**config.mk**
```make
export PLATFORM = asap7
export DESIGN_NAME = snake_motion
export DESIGN_NICKNAME = d
export VERILOG_FILES = /design/src/rtl/snake_motion_pkg.sv /design/src/rtl/snake_dir_ctrl.sv /design/src/rtl/snake_motion.sv
export SDC_FILE = /design/constraint.sdc
export NUM_CORES = 1
export LEC_CHECK = 0
export BUFFER_PORTS_ARGS = -buffer_cell BUFx2_ASAP7_75t_R
export CORE_MARGIN = 2.5
export CORE_UTILIZATION = 46
export CORNER = WC
export CTS_CLUSTER_DIAMETER = 30
export CTS_CLUSTER_SIZE = 28
export DETAILED_ROUTE_END_ITERATION = 10
export GPL_TIMING_DRIVEN = 0
export PLACE_DENSITY = 0.68
export SYNTH_ARGS = -nofsm -noshare
export SYNTH_HDL_FRONTEND = slang
export SYNTH_HIERARCHICAL = 1
export SYNTH_MINIMUM_KEEP_SIZE = 0
export SYNTH_SLANG_ARGS = --single-unit
```
**constraint.sdc**
```tcl
# times in ps, capacitances in fF
create_clock -name clk -period 810 [get_ports clk]
set_input_delay 40.5 -clock clk [delete_from_list [all_inputs] [get_ports clk]]
set_output_delay 40.5 -clock clk [all_outputs]
set_load 1 [all_outputs]
```
**src/rtl/snake_motion_pkg.sv**
```systemverilog
// Shared types and constants for the snake motion block: movement
// directions, the cell coordinate pair, playfield size and the
// start-of-game snake position.
package snake_motion_pkg;

    typedef enum logic [1:0] {
        LEFT  = 2'd0,
        RIGHT = 2'd1,
        UP    = 2'd2,
        DOWN  = 2'd3
    } dir_t;

    // One playfield cell; 4-bit column and row are enough for 16x15.
    typedef struct packed {
        logic [3:0] col;
        logic [3:0] row;
    } cell_t;

    localparam int GRID_COLS = 16;
    localparam int GRID_ROWS = 15;

    // Start-of-game snake: head at (7,7) heading right, body trailing left.
    localparam int RESET_COL = 7;
    localparam int RESET_ROW = 7;
    localparam int RESET_LEN = 3;

    // Direction that would fold the head straight back onto segment 1.
    function automatic dir_t opposite_dir(input dir_t d);
        dir_t o;
        case (d)
            LEFT:    o = RIGHT;
            RIGHT:   o = LEFT;
            UP:      o = DOWN;
            default: o = UP;
        endcase
        return o;
    endfunction

    // Neighbouring cell in direction d, wrapping at every playfield edge.
    function automatic cell_t advance_cell(input cell_t c, input dir_t d);
        cell_t n;
        n = c;
        case (d)
            LEFT:    n.col = (c.col == 4'd0) ? 4'(GRID_COLS - 1) : c.col - 4'd1;
            RIGHT:   n.col = (c.col == 4'(GRID_COLS - 1)) ? 4'd0 : c.col + 4'd1;
            UP:      n.row = (c.row == 4'd0) ? 4'(GRID_ROWS - 1) : c.row - 4'd1;
            default: n.row = (c.row == 4'(GRID_ROWS - 1)) ? 4'd0 : c.row + 4'd1;
        endcase
        return n;
    endfunction

endpackage

```
**src/rtl/snake_dir_ctrl.sv**
```systemverilog
// Player steering: decodes the switch bank with a fixed priority, drops
// requests that would reverse the snake, and holds the accepted request
// until the next movement step picks it up.
module snake_dir_ctrl
    import snake_motion_pkg::*;
(
    input  logic       clk,
    input  logic       reset,
    input  logic [7:0] switches,
    input  dir_t       dir,
    output dir_t       pending
);

    dir_t pending_reg;
    dir_t req_dir;
    logic req_valid;
    logic unused_switch_bits;

    // Only the low nibble carries controls.
    assign unused_switch_bits = ^switches[7:4];

    // Priority decode: left beats right beats up beats down.
    always_comb begin
        req_dir   = RIGHT;
        req_valid = 1'b1;
        if (switches[0]) begin
            req_dir = LEFT;
        end else if (switches[1]) begin
            req_dir = RIGHT;
        end else if (switches[2]) begin
            req_dir = UP;
        end else if (switches[3]) begin
            req_dir = DOWN;
        end else begin
            req_valid = 1'b0;
        end
    end

    // Pending direction: take the winning request unless it reverses the
    // current heading; a reversal is dropped rather than falling through
    // to a lower-priority switch.
    always_ff @(posedge clk) begin
        if (!reset) begin
            pending_reg <= RIGHT;
        end else if (req_valid && (req_dir != opposite_dir(dir))) begin
            pending_reg <= req_dir;
        end
    end

    assign pending = pending_reg;

endmodule

```
**src/rtl/snake_motion.sv**
```systemverilog
// Snake movement engine: frame-paced stepping on a wrapping 16x15 cell
// grid, a shift-register body of up to MAX_LEN cells, growth requests,
// self-collision detection and a combinational body-pixel lookup for
// the video path.
module snake_motion
    import snake_motion_pkg::*;
#(
    parameter int SNAKE_SIZE  = 16,
    parameter int SNAKE_SPEED = 5,
    parameter int MAX_LEN     = 8
) (
    input  logic       clk,
    input  logic       reset,
    input  logic [8:0] hpos,
    input  logic [8:0] vpos,
    input  logic [7:0] switches,
    input  logic       grow,
    output logic [8:0] head_x,
    output logic [8:0] head_y,
    output logic       snake_pixel,
    output logic       dead,
    output logic       step
);

    localparam int SHIFT  = $clog2(SNAKE_SIZE);
    localparam int LEN_W  = $clog2(MAX_LEN + 1);
    localparam int CNT_W  = (SNAKE_SPEED > 1) ? $clog2(SNAKE_SPEED) : 1;
    localparam int FIELD_W = GRID_COLS * SNAKE_SIZE;
    localparam int FIELD_H = GRID_ROWS * SNAKE_SIZE;

    // Segment 0 is the head; higher indices trail behind it. Entries past
    // the live length keep shifting so a grow exposes the most recent
    // tail position.
    cell_t             seg_reg [MAX_LEN];
    dir_t              dir_reg;
    dir_t              pending;
    logic [LEN_W-1:0]  len_reg;
    logic [LEN_W-1:0]  len_next;
    logic [CNT_W-1:0]  frame_cnt_reg;
    logic              dead_reg;
    logic              step_reg;

    logic              frame_tick;
    logic              move;
    cell_t             head_next;
    logic              collide;
    logic [MAX_LEN-1:0] coll_hit;
    logic [MAX_LEN-1:0] pix_hit;
    cell_t             pix_cell;
    logic              in_field;

    snake_dir_ctrl u_dir_ctrl (
        .clk      (clk),
        .reset    (reset),
        .switches (switches),
        .dir      (dir_reg),
        .pending  (pending)
    );

    // Frame pacing: one tick per frame at the first blanking line; a move
    // fires on the last tick of each SNAKE_SPEED-frame period.
    always_comb begin
        frame_tick = (vpos == 9'(FIELD_H)) && (hpos == 9'd0);
        move       = frame_tick && (frame_cnt_reg == CNT_W'(SNAKE_SPEED - 1)) && !dead_reg;
    end

    // Next head cell and next length; a grow arriving with a move is
    // already counted in the collision check of that move.
    always_comb begin
        head_next = advance_cell(seg_reg[0], pending);
        len_next  = len_reg;
        if (grow && (len_reg < LEN_W'(MAX_LEN))) begin
            len_next = len_reg + LEN_W'(1);
        end
    end

    // After the shift, body segment i holds today's segment i-1, so the
    // new head is compared against the pre-shift cells 0..len-2.
    assign coll_hit[0] = 1'b0;
    generate
        for (genvar gi = 1; gi < MAX_LEN; gi++) begin : g_coll
            assign coll_hit[gi] = (LEN_W'(gi) < len_next) && (seg_reg[gi-1] == head_next);
        end
    endgenerate
    assign collide = |coll_hit;

    // Control state: frame counter, heading, length, death flag and the
    // step strobe, all released together on the move edge.
    always_ff @(posedge clk) begin
        if (!reset) begin
            frame_cnt_reg <= '0;
            dir_reg       <= RIGHT;
            len_reg       <= LEN_W'(RESET_LEN);
            dead_reg      <= 1'b0;
            step_reg      <= 1'b0;
        end else begin
            step_reg <= move;
            if (frame_tick) begin
                if (frame_cnt_reg == CNT_W'(SNAKE_SPEED - 1)) begin
                    frame_cnt_reg <= '0;
                end else begin
                    frame_cnt_reg <= frame_cnt_reg + CNT_W'(1);
                end
            end
            if (move) begin
                dir_reg <= pending;
                if (collide) begin
                    dead_reg <= 1'b1;
                end
            end
            if (!dead_reg) begin
                len_reg <= len_next;
            end
        end
    end

    // Body history: on each move every segment takes its predecessor's
    // cell and the head takes the advanced cell.
    always_ff @(posedge clk) begin
        if (!reset) begin
            for (int i = 0; i < MAX_LEN; i++) begin
                seg_reg[i].col <= 4'(RESET_COL - i);
                seg_reg[i].row <= 4'(RESET_ROW);
            end
        end else if (move) begin
            seg_reg[0] <= head_next;
            for (int i = 1; i < MAX_LEN; i++) begin
                seg_reg[i] <= seg_reg[i-1];
            end
        end
    end

    // Pixel lookup: map the beam position to a cell and test it against
    // every live segment. Positions outside the playfield never light,
    // which also stops the 4-bit cell index from aliasing.
    always_comb begin
        in_field     = (hpos < 9'(FIELD_W)) && (vpos < 9'(FIELD_H));
        pix_cell.col = 4'(hpos >> SHIFT);
        pix_cell.row = 4'(vpos >> SHIFT);
    end

    generate
        for (genvar gi = 0; gi < MAX_LEN; gi++) begin : g_pix
            assign pix_hit[gi] = (LEN_W'(gi) < len_reg) && (seg_reg[gi] == pix_cell);
        end
    endgenerate

    assign snake_pixel = in_field && (|pix_hit);
    assign head_x      = 9'(seg_reg[0].col) << SHIFT;
    assign head_y      = 9'(seg_reg[0].row) << SHIFT;
    assign dead        = dead_reg;
    assign step        = step_reg;

endmodule

```
# Word level (Yosys, flattened, before mapping)
# Memory sizes are Yosys's and may differ from the RTL's.
# Index checks and enable logic that the tools add are counted.
[totals]
register_bits = 13
latch_bits = 0
ramBits = 64
mem_bits_ro = 0
inputBits = 29
output_inout_bits = 21
mem_count = 1
[mem_list]
columns = ["memory", "depth", "width", "read_ports", "rd_ports_with_merged_regs", "wr", "line_no", "source"]
rows = [
  ["seg_reg", 8, 8, 8, 0, 8, "snake_motion.sv:34", "cell_t seg_reg [MAX_LEN];"],
]
[classes]
add_sub_neg = 6
n_mul = 0
div = 0
order_cmp = 18
eq_ne = 24
shifts = 0
muxes = 30
n_bitwise = 8
n_reduce_logical = 32
[op_table]
columns = ["operator", "n"]
rows = [
  ["$eq 8x8->1", 15],
  ["$mux 8", 8],
  ["$lt 3x4->1 const A", 8],
  ["$logic_and 1x1->1", 22],
  ["$mux 4", 5],
  ["$lt 2x4->1 const A", 4],
  ["$pmux 4 s2", 2],
  ["$add 4x1->4 const B", 3],
  ["$lt 1x4->1 const A", 3],
  ["$mux 2", 5],
  ["$eq 9x8->1 const B", 1],
  ["$logic_not 9->1", 1],
  ["$lt 9x8->1 const B", 1],
  ["$lt 9x9->1 const B", 1],
  ["$eq 4x4->1 const B", 2],
  ["$logic_not 4->1", 2],
  ["$mux 1", 8],
  ["$or 1x1->1", 8],
  ["$reduce_or 8->1", 1],
  ["$sub 4x1->4 const B", 2],
  ["$reduce_or 7->1", 1],
  ["$pmux 2 s3", 1],
  ["$eq 2x1->1 const B", 2],
  ["$eq 2x2->1 const B", 2],
  ["9 further kinds", 10],
]

# Longest topological paths before layout
# Gate-level depths: netlist of the first run.
[depth]
ltp_word = 8
ltp_mapped = 12

# By module
# Netlist of the first run, hierarchy kept.
[modules_own_cells]
columns = ["mod", "instances", "cells_per_inst", "area_per_inst_um2"]
rows = [
  ["snake_motion", 1, 644, 79.855],
  ["snake_dir_ctrl", 1, 24, 2.479],
]

# Worst setup path after synthesis of the first run
# Ideal clock, no wire load.
[synth_timing]
path_kind = "register -> register"
start = "register u_dir_ctrl.pending_reg[0], in the netlist u_dir_ctrl/pending[0]"
end = "register dead_reg, in the netlist dead"
setup_ps = 28.1
t_arrival_ps = 515.4
required_time_ps = 781.9
path_slack_ps = 266.6
path_stages_with_launch = 12
n_path_buf = 1
path_cell_list = "DFFHQNx1 > INVx2 > BUFx6f > INVx4 > OR4x1 > AO21x1 > XNOR2x1 > XNOR2x2 > AND4x1 > AND4x1 > OR4x1 > AO21x2"
[synth_between]
elab_chain_cells = 7
word_cells_on_any_way = 22
classes_between = "9 x eq/ne; 2 x mux; 11 x reduce/logical"
[synth_lines]
columns = ["item", "line_no", "source"]
rows = [
  ["start: declaration", "snake_dir_ctrl.sv:14", "dir_t pending_reg;"],
  ["start signal: assignment", "snake_dir_ctrl.sv:46", "pending_reg <= req_dir;"],
  ["$eq 2x1->1 or $logic_not 2->1 (tied branches)", "snake_motion_pkg.sv:43", "case (d)"],
  ["$reduce_or 2->1 (no line)", "n/a", ""],
  ["$pmux 4 s2", "snake_motion_pkg.sv:43", ""],
  ["$eq 8x8->1", "snake_motion.sv:82", "assign coll_hit[gi] = (LEN_W'(gi) < len_next) && (seg_reg[gi-1] == head_next);"],
  ["$logic_and 1x1->1", "snake_motion.sv:82", ""],
  ["$reduce_or 7->1 (*)", "snake_motion.sv:85", "assign collide = |coll_hit;"],
  ["$reduce_and 2->1 (no line) (*)", "n/a", ""],
  ["end signal: assignment", "snake_motion.sv:94", "dead_reg <= 1'b0;"],
  ["end signal: assignment", "snake_motion.sv:108", "dead_reg <= 1'b1;"],
  ["end: declaration", "snake_motion.sv:40", "logic dead_reg;"],
]
# Every way passes the cells marked *; elsewhere a longest branch is shown, timed or not.
# A chain may end at the register's enable or synchronous reset.

# Worst setup path in the final report of the first run
[layout_timing]
start = "register len_reg[3]"
end = "output port snake_pixel"
[layout_between]
elab_chain_cells = 4
word_cells_on_any_way = 18
classes_between = "8 x order compare; 10 x reduce/logical"
[layout_lines]
columns = ["item", "line_no", "source"]
rows = [
  ["start: declaration", "snake_motion.sv:37", "logic [LEN_W-1:0] len_reg;"],
  ["start signal: assignment", "snake_motion.sv:93", "len_reg <= LEN_W'(RESET_LEN);"],
  ["start signal: assignment", "snake_motion.sv:112", "len_reg <= len_next;"],
  ["$lt 1x4->1, or another cell as far along", "snake_motion.sv:144", "assign pix_hit[gi] = (LEN_W'(gi) < len_reg) && (seg_reg[gi] == pix_cell);"],
  ["$logic_and 1x1->1", "snake_motion.sv:144", ""],
  ["$reduce_or 8->1 (*)", "snake_motion.sv:148", "assign snake_pixel = in_field && (|pix_hit);"],
  ["$logic_and 1x1->1 (*)", "snake_motion.sv:148", ""],
  ["end: declaration", "snake_motion.sv:20", "output logic snake_pixel,"],
]
# Marks and branches as above.

==> results of run 1 <==
-- worst min-delay path by stage --
stage	startpoint	to	slack, ps	cells past startpoint
3_3_place_gp	reset	u_dir_ctrl/pending[1]	102	2
2_1_floorplan	reset	u_dir_ctrl/pending[1]	45	1
3_5_place_dp	reset	u_dir_ctrl/pending[1]	103	2
5_1_grt	vpos[1]	step	11	4
4_1_cts	vpos[1]	step	14	4
6_report	vpos[1]	step	14	4
-- metrics by stage --
stage	total power [mW]	utilization [%]	cell area (um2)	hold WS (ps)	instances
CTS	0.183	51.6	89.2	13.5	817
finish	0.183	51.6	89.2	14.3	817
global placement	0.130	50.6	87.5	102	800
detailed placement	0.131	50.6	87.5	103	800
global route	0.187	51.6	89.2	11.0	817
floorplan	0.125	-	82.7	45.5	677
-- final cells by class --
class / count / area [um2] / area share (%)
Multi-Input combinational cell: 440 / 50.1 / 56.2
Timing Repair Buffer: 28 / 2.04 / 2.29
Buffer: 96 / 7.25 / 8.13
Clock buffer: 16 / 1.60 / 1.80
Inverter: 54 / 2.48 / 2.78
Tap cell: 96 / 2.80 / 3.14
Tie cell: 10 / 0.437 / 0.491
Sequential cell: 77 / 22.5 / 25.2
-- kinds of logic after synthesis --
| family | after synthesis |
|---|---|
| AND/OR/NAND/NOR | 179 |
| buffers and inverters | 150 |
| AO/OA/AOI/OAI | 146 |
| XOR/XNOR | 115 |
| flip-flops | 77 |
| other | 1 |
-- cell usage in the layout, fill, tap and decap left out, types with 4 or more instances in the layout --
| cell type | n |
|---|---|
| OA21x2 | 13 |
| XOR2x2 | 13 |
| XOR2x1 | 4 |
| DFFHQNx1 | 77 |
| OR5x1 | 4 |
| TIELOx1 | 10 |
| AND2x2 | 8 |
| XNOR2x1 | 4 |
| BUFx3 | 4 |
| NOR2x1 | 7 |
| OR2x2 | 5 |
| BUFx4 | 9 |
| OAI22x1 | 4 |
| BUFx2 | 120 |
| INVx1 | 48 |
| AO21x1 | 73 |
| BUFx4f | 5 |
| AOI21x1 | 4 |
| AO32x1 | 4 |
| OAI21x1 | 5 |
| OR4x1 | 23 |
| INVx2 | 5 |
| XNOR2x2 | 94 |
| AND4x1 | 19 |
| NAND2x1 | 54 |
| AND3x1 | 44 |
| OR3x1 | 11 |
| OA211x2 | 37 |
-- layer usage --
layer  part of all wire, %  up-vias  GRT usage (%)  routed length, um
M7                       0        -              0                  0
M6                       0        0              0                  0
M5                     4.4        0           2.71                 88
M4                     9.9       60           1.90                199
M3                      46      398           13.5                928
M2                      39     3316           15.9                788
M1                       -     2289              -                  -
-- report_power, final --
group / internal [mW] / switching (mW) / total (mW)
clock network: 0.0254 / 0.0295 / 0.0549
registers: 0.0892 / 0.000635 / 0.0901
logic: 0.0192 / 0.0175 / 0.0376
total: 0.134 / 0.0476 / 0.183
-- tightest hold or removal path, stage by stage --
cell,delay [ps]
BUFx2,20
NOR3x1,18
AND4x1,28
AND3x1,24
==> flow_summary.ini, run 1 <==
[run_status]
status = complete, no violations

[timing]
tns_ps = 0
max_slew.worst_pin.slew_ps = 157
slew_viol_final = 0
timing.final.ws_setup_ps = 185
skew_ps = 6.23
hold_violations = 0
max_freq_mhz = 1600
setup_viol = 0
max_slew_margin_pct = 51.1
rsz0062_at_grt = false
fin_crit_ps = 625
fin_crit_sh_pct = 77.2

[clock_network]
clk_latency_ps = 94
postCtsHoldBufs = 1
tritoncts = done
clockRootBuffer = BUFx4
clkTransAtPathRegs_ps = 34
cts_buffers = 9
cts_setup_buffers = 0
htreeDepth = 3
clk_path_buf_depth = 2
clock-sinks = 77
cts_resized = 0

[setup_path]
endpoint = snake_pixel
crit_chain = BUFx2 -> AND2x2 -> AO21x1 -> OR5x1 -> OR4x1 -> AND4x1 -> AOI21x1 -> BUFx2
rr_startpoint = u_dir_ctrl/pending[0]
crit_path_end_kind = output port
rrSetupSlack_ps = 192
crit_slowest_cell = DFFHQNx1
cp-start-kind = flip-flop
cp_top_family = simple AND/OR/NAND/NOR gates
path_buf_inv = 2
startpoint = len_reg[3]
cp_num_cells = 8
reg2reg_depth = 11
crit_fanout = 10
cp.required_ps = 770
crit_type = flip-flop to output port
arrival_ps = 585
r2r_end = dead
cp_common_cell = BUFx2
cpPeakStageDelay_ps = 108

[layout]
area_growth_pct = 8.31
drive_above_1_share_pct = 44.1
fillCellCount = 915
diodes = 0
nets = 745
largest_reg_flops = 64

[job]
drv_cap = 0

[placed_design]
routabilityCongestion = 0.596
dp_slack_ps = 201
io_buffers = 27
hpwl_um = 1530

[grt]
overflow = 0
grt_first_pass_wirelength_um = 3010
grtUsageTotal_pct = 7.01
grt_pass1_vias = 5526
grt_max_degree = 12

[synthesis]
ys_ff_latch = 77
synth_cell_types = 37
synth-simple-area-share_pct = 20.2
synth_most_common_cell = XNOR2x2
syn_inst = 668
yosys-top-cells-area = DFFHQNx1 27%, XNOR2x2 18%, BUFx2 7.9%
synth_compound_area_share_pct = 18.2
yosysWarnings = 33
syn-mean-instance-area_um2 = 0.123
syn_area_um2 = 82.3
synth_flop_cell = DFFHQNx1
ys_async_sr_fraction_pct = 0
synth_top_area_share_pct = 27.3
synth_fa_ha_area_share_pct = 0
synth_comb_area_leader = XOR/XNOR gates
synth_xor_area_share_pct = 22.5
yosys-top-cells-count = 94 x XNOR2x2, 89 x BUFx2, 77 x DFFHQNx1
yosys.area.top_type = DFFHQNx1
ys_seq_area_share_pct = 27.3

[worst_hold_path]
hold_path.class = primary input to flip-flop

[floorplanning]
die_w_um = 18.4
initial_core_util_pct = 47.6
io_pins = 50
core.rowCount = 48
dieHeight_um = 18.4
dieArea_um2 = 338
coreArea_um2 = 173

[power]
power_density_nw_per_um2 = 2050
peakVddDrop_mv = 0.658
p_leak_nw = 1190

[route]
wl_per_cell_um = 2.45
post-route-drc-count = 0
dr.pass1.iters = 4
viasPerCell = 7.42
vias = 6063
final_antenna_net_count = 0
totalWireLength_um = 2000
drt_iter0_drc = 156
No activity file was read; power rests on OpenSTA's default activity.
==> run 2: changes to the inputs <==
clock period = 610 ps   (was 810 ps; I/O delays follow)
==> run 2 against run 1 <==
Worst hold slack got worse by 9.0 ps. Final area increased by 0.60%. Die area unchanged. Via count about the same. Global-route usage unchanged. First-iteration DRC count increased by 18%. Wire length increased by 0.40%. Critical endpoint is now dead.
==> flow_summary.ini, run 2 (synthesized netlist as in run 1, its figures left out) <==
[layout]
largest_reg_flops = 64
fillCellCount = 911
diodes = 0
drive_above_1_share_pct = 44.6
final_common_cell = BUFx2
nets = 751
area_growth_pct = 8.96
layout_common_cells = 123 x BUFx2, 94 x XNOR2x2, 77 x DFFHQNx1, 73 x AO21x1, 54 x NAND2x1

[setup_path]
reg2reg_depth = 12
cpPeakStageDelay_ps = 96
crit_fanout = 10
arrival_ps = 675
cp_top_family = simple AND/OR/NAND/NOR gates
crit_chain = INVx2 -> BUFx6f -> INVx4 -> OR4x1 -> AO21x1 -> XNOR2x1 -> BUFx3 -> XNOR2x2 -> AND4x1 -> AND4x1 -> OR4x1 -> AO21x2
startpoint = u_dir_ctrl/pending[0]
rrSetupSlack_ps = 10
path_buf_inv = 4
cp-start-kind = flip-flop
r2r_end = dead
crit_slowest_cell = DFFHQNx1
crit_type = flip-flop to flip-flop
crit_path_end_kind = flip-flop
cp.required_ps = 685
rr_startpoint = u_dir_ctrl/pending[0]

[floorplanning]
core.rowCount = 48
coreArea_um2 = 173
dieArea_um2 = 338
die_w_um = 18.4
io_pins = 50
dieHeight_um = 18.4
initial_core_util_pct = 47.6

[worst_hold_path]
min_to = step
hold_path.class = primary input to flip-flop
hp-start = vpos[1]
hold-path-cell-count = 4

[power]
p_leak_nw = 1200
peakVddDrop_mv = 0.879
total_power_mw = 0.243
power_density_nw_per_um2 = 2710

[placed_design]
routabilityCongestion = 0.596
hpwl_um = 1530
io_buffers = 27

[route]
wl_m4_um = 210
totalWireLength_um = 2010
final_antenna_net_count = 0
vias = 6066
dr.pass1.iters = 4
post-route-drc-count = 0
drt_iter0_drc = 184
viasPerCell = 7.37
wl_m3_um = 934
wl_per_cell_um = 2.44
wl_m2_um = 779

[clock_network]
htreeDepth = 3
tritoncts = done
clockRootBuffer = BUFx4
cts_resized = 0
clk_path_buf_depth = 2
clk_latency_ps = 94
cts_buffers = 9
clock-sinks = 77
clkTransAtPathRegs_ps = 34

[timing]
fin_crit_ps = 600
max_slew_margin_pct = 67.3
fin_crit_sh_pct = 98.4
max_slew.worst_pin.slew_ps = 105
hold_violations = 0
setup_viol = 0
skew_ps = 6.08
tns_ps = 0
slew_viol_final = 0
rsz0062_at_grt = false
max_freq_mhz = 1670

[run_status]
status = complete, no violations

[grt]
grtUsageTotal_pct = 7.01
grt_first_pass_wirelength_um = 3010
grt_pass1_vias = 5537
overflow = 0
grt_max_degree = 12

[job]
drv_cap = 0
## run 2: cell count changes in the layout (fill, tap and decap cells not counted)
| cell | previous run | this run |
|---|---|---|
| BUFx2 | 120 | 123 |
| BUFx3 | 4 | 6 |
| BUFx6f | 2 | 3 |
## run 2: worst max-delay path by stage
| stage | to | slack (ps) | depth (start not counted) |
|---|---|---|---|
| after floorplan | dead | 67 | 11 |
| after global placement | dead | 2 | 11 |
| after detailed placement | dead | 1 | 11 |
| after CTS | dead | 2 | 11 |
| after global routing | dead | 2 | 12 |
| final | dead | 10 | 12 |
## run 2: cell type report
| type | instances | area [um2] | area share [%] |
|---|---|---|---|
| plain buffers | 96 | 7.25 | 8.08 |
| clock buffers | 16 | 1.60 | 1.79 |
| flip-flops and latches | 77 | 22.5 | 25.0 |
| tie cells | 10 | 0.437 | 0.488 |
| inverters | 54 | 2.48 | 2.76 |
| multi-input cells | 440 | 50.1 | 55.9 |
| repair buffers | 34 | 2.58 | 2.88 |
| well taps | 96 | 2.80 | 3.12 |
## run 2: power by group
group	internal (mW)	switching, mW	total, mW	leakage [nW]
sequential	0.118	0.000655	0.119	227
clock	0.0337	0.0391	0.0728	25.2
combinational	0.0263	0.0236	0.0508	951
## run 2: worst min-delay path, cell delays in order
cell    delay (ps)
BUFx2           20
NOR3x1          18
AND4x1          29
AND3x1          25
## run 2: repair_timing
item / 4_1_cts / 5_1_grt
setup buffers: 3 / 3
endpoints found under the setup margin: 2 / 1
pin swaps: 1 / 1
endpoints found under the hold margin: 1 / 0
hold buffers: 1 / 0
## run 2: through the flow
step / setup WS [ps] / hold WS, ps / utilization (%) / area (um2) / instances
floorplan: 66.6 / 35.5 / - / 82.7 / 677
global placement: 2.20 / 92.3 / 50.6 / 87.5 / 800
detailed placement: 1.16 / 93.0 / 50.6 / 87.5 / 800
CTS: 2.20 / 3.54 / 51.7 / 89.4 / 820
global route: 1.71 / 0.962 / 51.9 / 89.7 / 823
finish: 9.79 / 5.28 / 51.9 / 89.7 / 823
## run 2: routing by layer
metal | track usage (%) | vias up | share of wire (%)
M2 | 15.9 | 3289 | 39
M7 | 0 | - | 0
M1 | - | 2303 | -
M4 | 1.90 | 58 | 10
M3 | 13.5 | 416 | 46
M5 | 2.71 | 0 | 4.4
M6 | 0 | 0 | 0
==> run 3: changes to the inputs <==
--- a/config.mk
+++ b/config.mk
@@ -16,2 +16,3 @@
 export PLACE_DENSITY = 0.68
+export SLEW_MARGIN = 30
 export SYNTH_ARGS = -nofsm -noshare
==> constraint.sdc (replaced) <==
# times in ps, capacitances in fF
create_clock -name clk -period 610 [get_ports clk]
set_input_delay 183 -clock clk [delete_from_list [all_inputs] [get_ports clk]]
set_output_delay 183 -clock clk [all_outputs]
set_load 1 [all_outputs]
==> run 3 against run 2 <==
The run now ends with setup timing unresolved. Largest cell class unchanged. Register-to-register slack better by 3 ps. Critical path type is now primary input to output port. Highest routed layer unchanged. Non-clock buffer count is 11 higher. Cell count is 1.2% higher. Critical path depth is 4 lower. First-iteration DRC count is 16% lower. Via count is 1.3% higher. Clock power is 12% higher. Sequential share of layout area is 0.64 points lower. Sequential power hardly changed. Final area is 2.6% higher. Power is 5.1% higher.
==> flow_summary.ini, run 3 (synthesized netlist as in run 1, its figures left out) <==
[run_status]
status = complete, but fails checks
violations = setup timing

[placed_design]
dp_slack_ps = -82.9
hpwl_um = 1550
routabilityCongestion = 0.594
dpl_cell_area_um2 = 88.5
io_buffers = 27

[route]
wl_m4_um = 246
drt_iter0_drc = 154
totalWireLength_um = 2070
wl_per_cell_um = 2.49
wl_m2_um = 753
viasPerCell = 7.38
post-route-drc-count = 0
vias = 6147
dr.pass1.iters = 4
wl_m3_um = 981
final_antenna_net_count = 0

[power]
peakVddDrop_mv = 0.957
power_density_nw_per_um2 = 2770
p_leak_nw = 1270

[floorplanning]
initial_core_util_pct = 47.6
coreArea_um2 = 173
die_w_um = 18.4
io_pins = 50
dieArea_um2 = 338
dieHeight_um = 18.4
core.rowCount = 48

[setup_path]
startpoint = vpos[4]
cp.required_ps = 427
crit_path_end_kind = output port
crit_fanout = 10
reg2reg_depth = 11
crit_type = primary input to output port
rrSetupSlack_ps = 13
rr_startpoint = u_dir_ctrl/pending[0]
arrival_ps = 508
cp-start-kind = primary input

[timing]
fin_crit_sh_pct = 113
max_freq_mhz = 1450
rsz0062_at_grt = true
hold_violations = 0
setup_viol = 1
fin_crit_ps = 691
max_slew_margin_pct = 50.8
skew_ps = 6.17
slew_viol_final = 0
timing.final.ws_setup_ps = -80.7
max_slew.worst_pin.slew_ps = 158
tns_ps = -80.7

[layout]
layout_common_cells = 121 x BUFx2, 94 x XNOR2x2, 77 x DFFHQNx1, 73 x AO21x1, 54 x NAND2x1
largest_reg_flops = 64
final_common_cell = BUFx2
fillCellCount = 898
nets = 762
area_growth_pct = 11.8
diodes = 0
multi_input_area_um2 = 50.2
drive_above_1_share_pct = 45.3
seq_area_um2 = 22.5
postLayoutCellArea_um2 = 92.1

[worst_hold_path]
hp-start = seg_reg[1][24]
hold_path.class = flip-flop to flip-flop
hold-path-cell-count = 2

[grt]
overflow = 0
grtUsageTotal_pct = 7.24
grt_first_pass_wirelength_um = 3100
grt_max_degree = 13
grt_pass1_vias = 5670

[clock_network]
clk_latency_ps = 96
clockRootBuffer = BUFx4
postCtsHoldBufs = 0
tritoncts = done
htreeDepth = 3
clk_path_buf_depth = 2
cts_buffers = 9
clock-sinks = 77
clkTransAtPathRegs_ps = 36

[job]
drv_cap = 0
-- run 3: cell types whose count changed in the layout (fill, tap and decap cells not counted) --
cell / previous run / this run
BUFx3: 6 / 8
BUFx4f: 5 / 2
BUFx10: 0 / 3
BUFx12f: 0 / 6
BUFx2: 123 / 121
AND2x2: 8 / 7
AND2x4: 0 / 1
INVx3: 0 / 2
BUFx6f: 3 / 5
-- run 3: final timing paths --
path                    endpoint
setup reg to reg            dead
hold / removal    seg_reg[1][24]
setup / recovery     snake_pixel
hold reg to reg   seg_reg[1][24]
-- run 3: power breakdown --
| part | leakage (nW) | internal, mW | switching [mW] | total, mW |
|---|---|---|---|---|
| Sequential | 227 | 0.118 | 0.000817 | 0.119 |
| Clock | 31.6 | 0.0402 | 0.0412 | 0.0815 |
| Combinational | 1010 | 0.0293 | 0.0242 | 0.0546 |
-- run 3: metrics by stage --
stage	hold WS (ps)	power (mW)	cells	util, %
floorplan	93.1	0.167	677	-
global placement	103	0.175	800	51.2
detailed placement	104	0.175	800	51.2
CTS	105	0.254	829	53.1
global route	110	0.262	833	53.3
finish	105	0.255	833	53.3
-- run 3: layer usage --
layer	up-vias	share of wire (%)	global-route usage [%]
M1	2323	-	-
M2	3346	36	16.0
M3	410	47	14.1
M4	68	12	2.34
M5	0	4.3	2.77
M6	0	0	0
M7	-	0	0
-- run 3: repair_timing --
action | in CTS | in global routing
hold endpoints to repair | 0 | 0
pin swaps | 6 | 7
setup buffers | 14 | 7
gates resized for setup | 10 | 2
setup endpoints to repair | 2 | 2
-- run 3: layout make-up --
cell class | instances | area share, %
flip-flops and latches | 77 | 24.4
inverters | 54 | 2.69
plain buffers | 93 | 9.04
clock inverters | 2 | 0.158
clock buffers | 13 | 1.79
tie cells | 10 | 0.475
repair buffers | 48 | 3.93
well taps | 96 | 3.04
multi-input cells | 440 | 54.5
-- run 3: critical path, stage by stage --
cell	delay [ps]
BUFx12f	22
XNOR2x2	55
OR4x1	61
OR3x1	46
OR4x1	54
AND4x1	31
AOI21x1	22
BUFx3	32
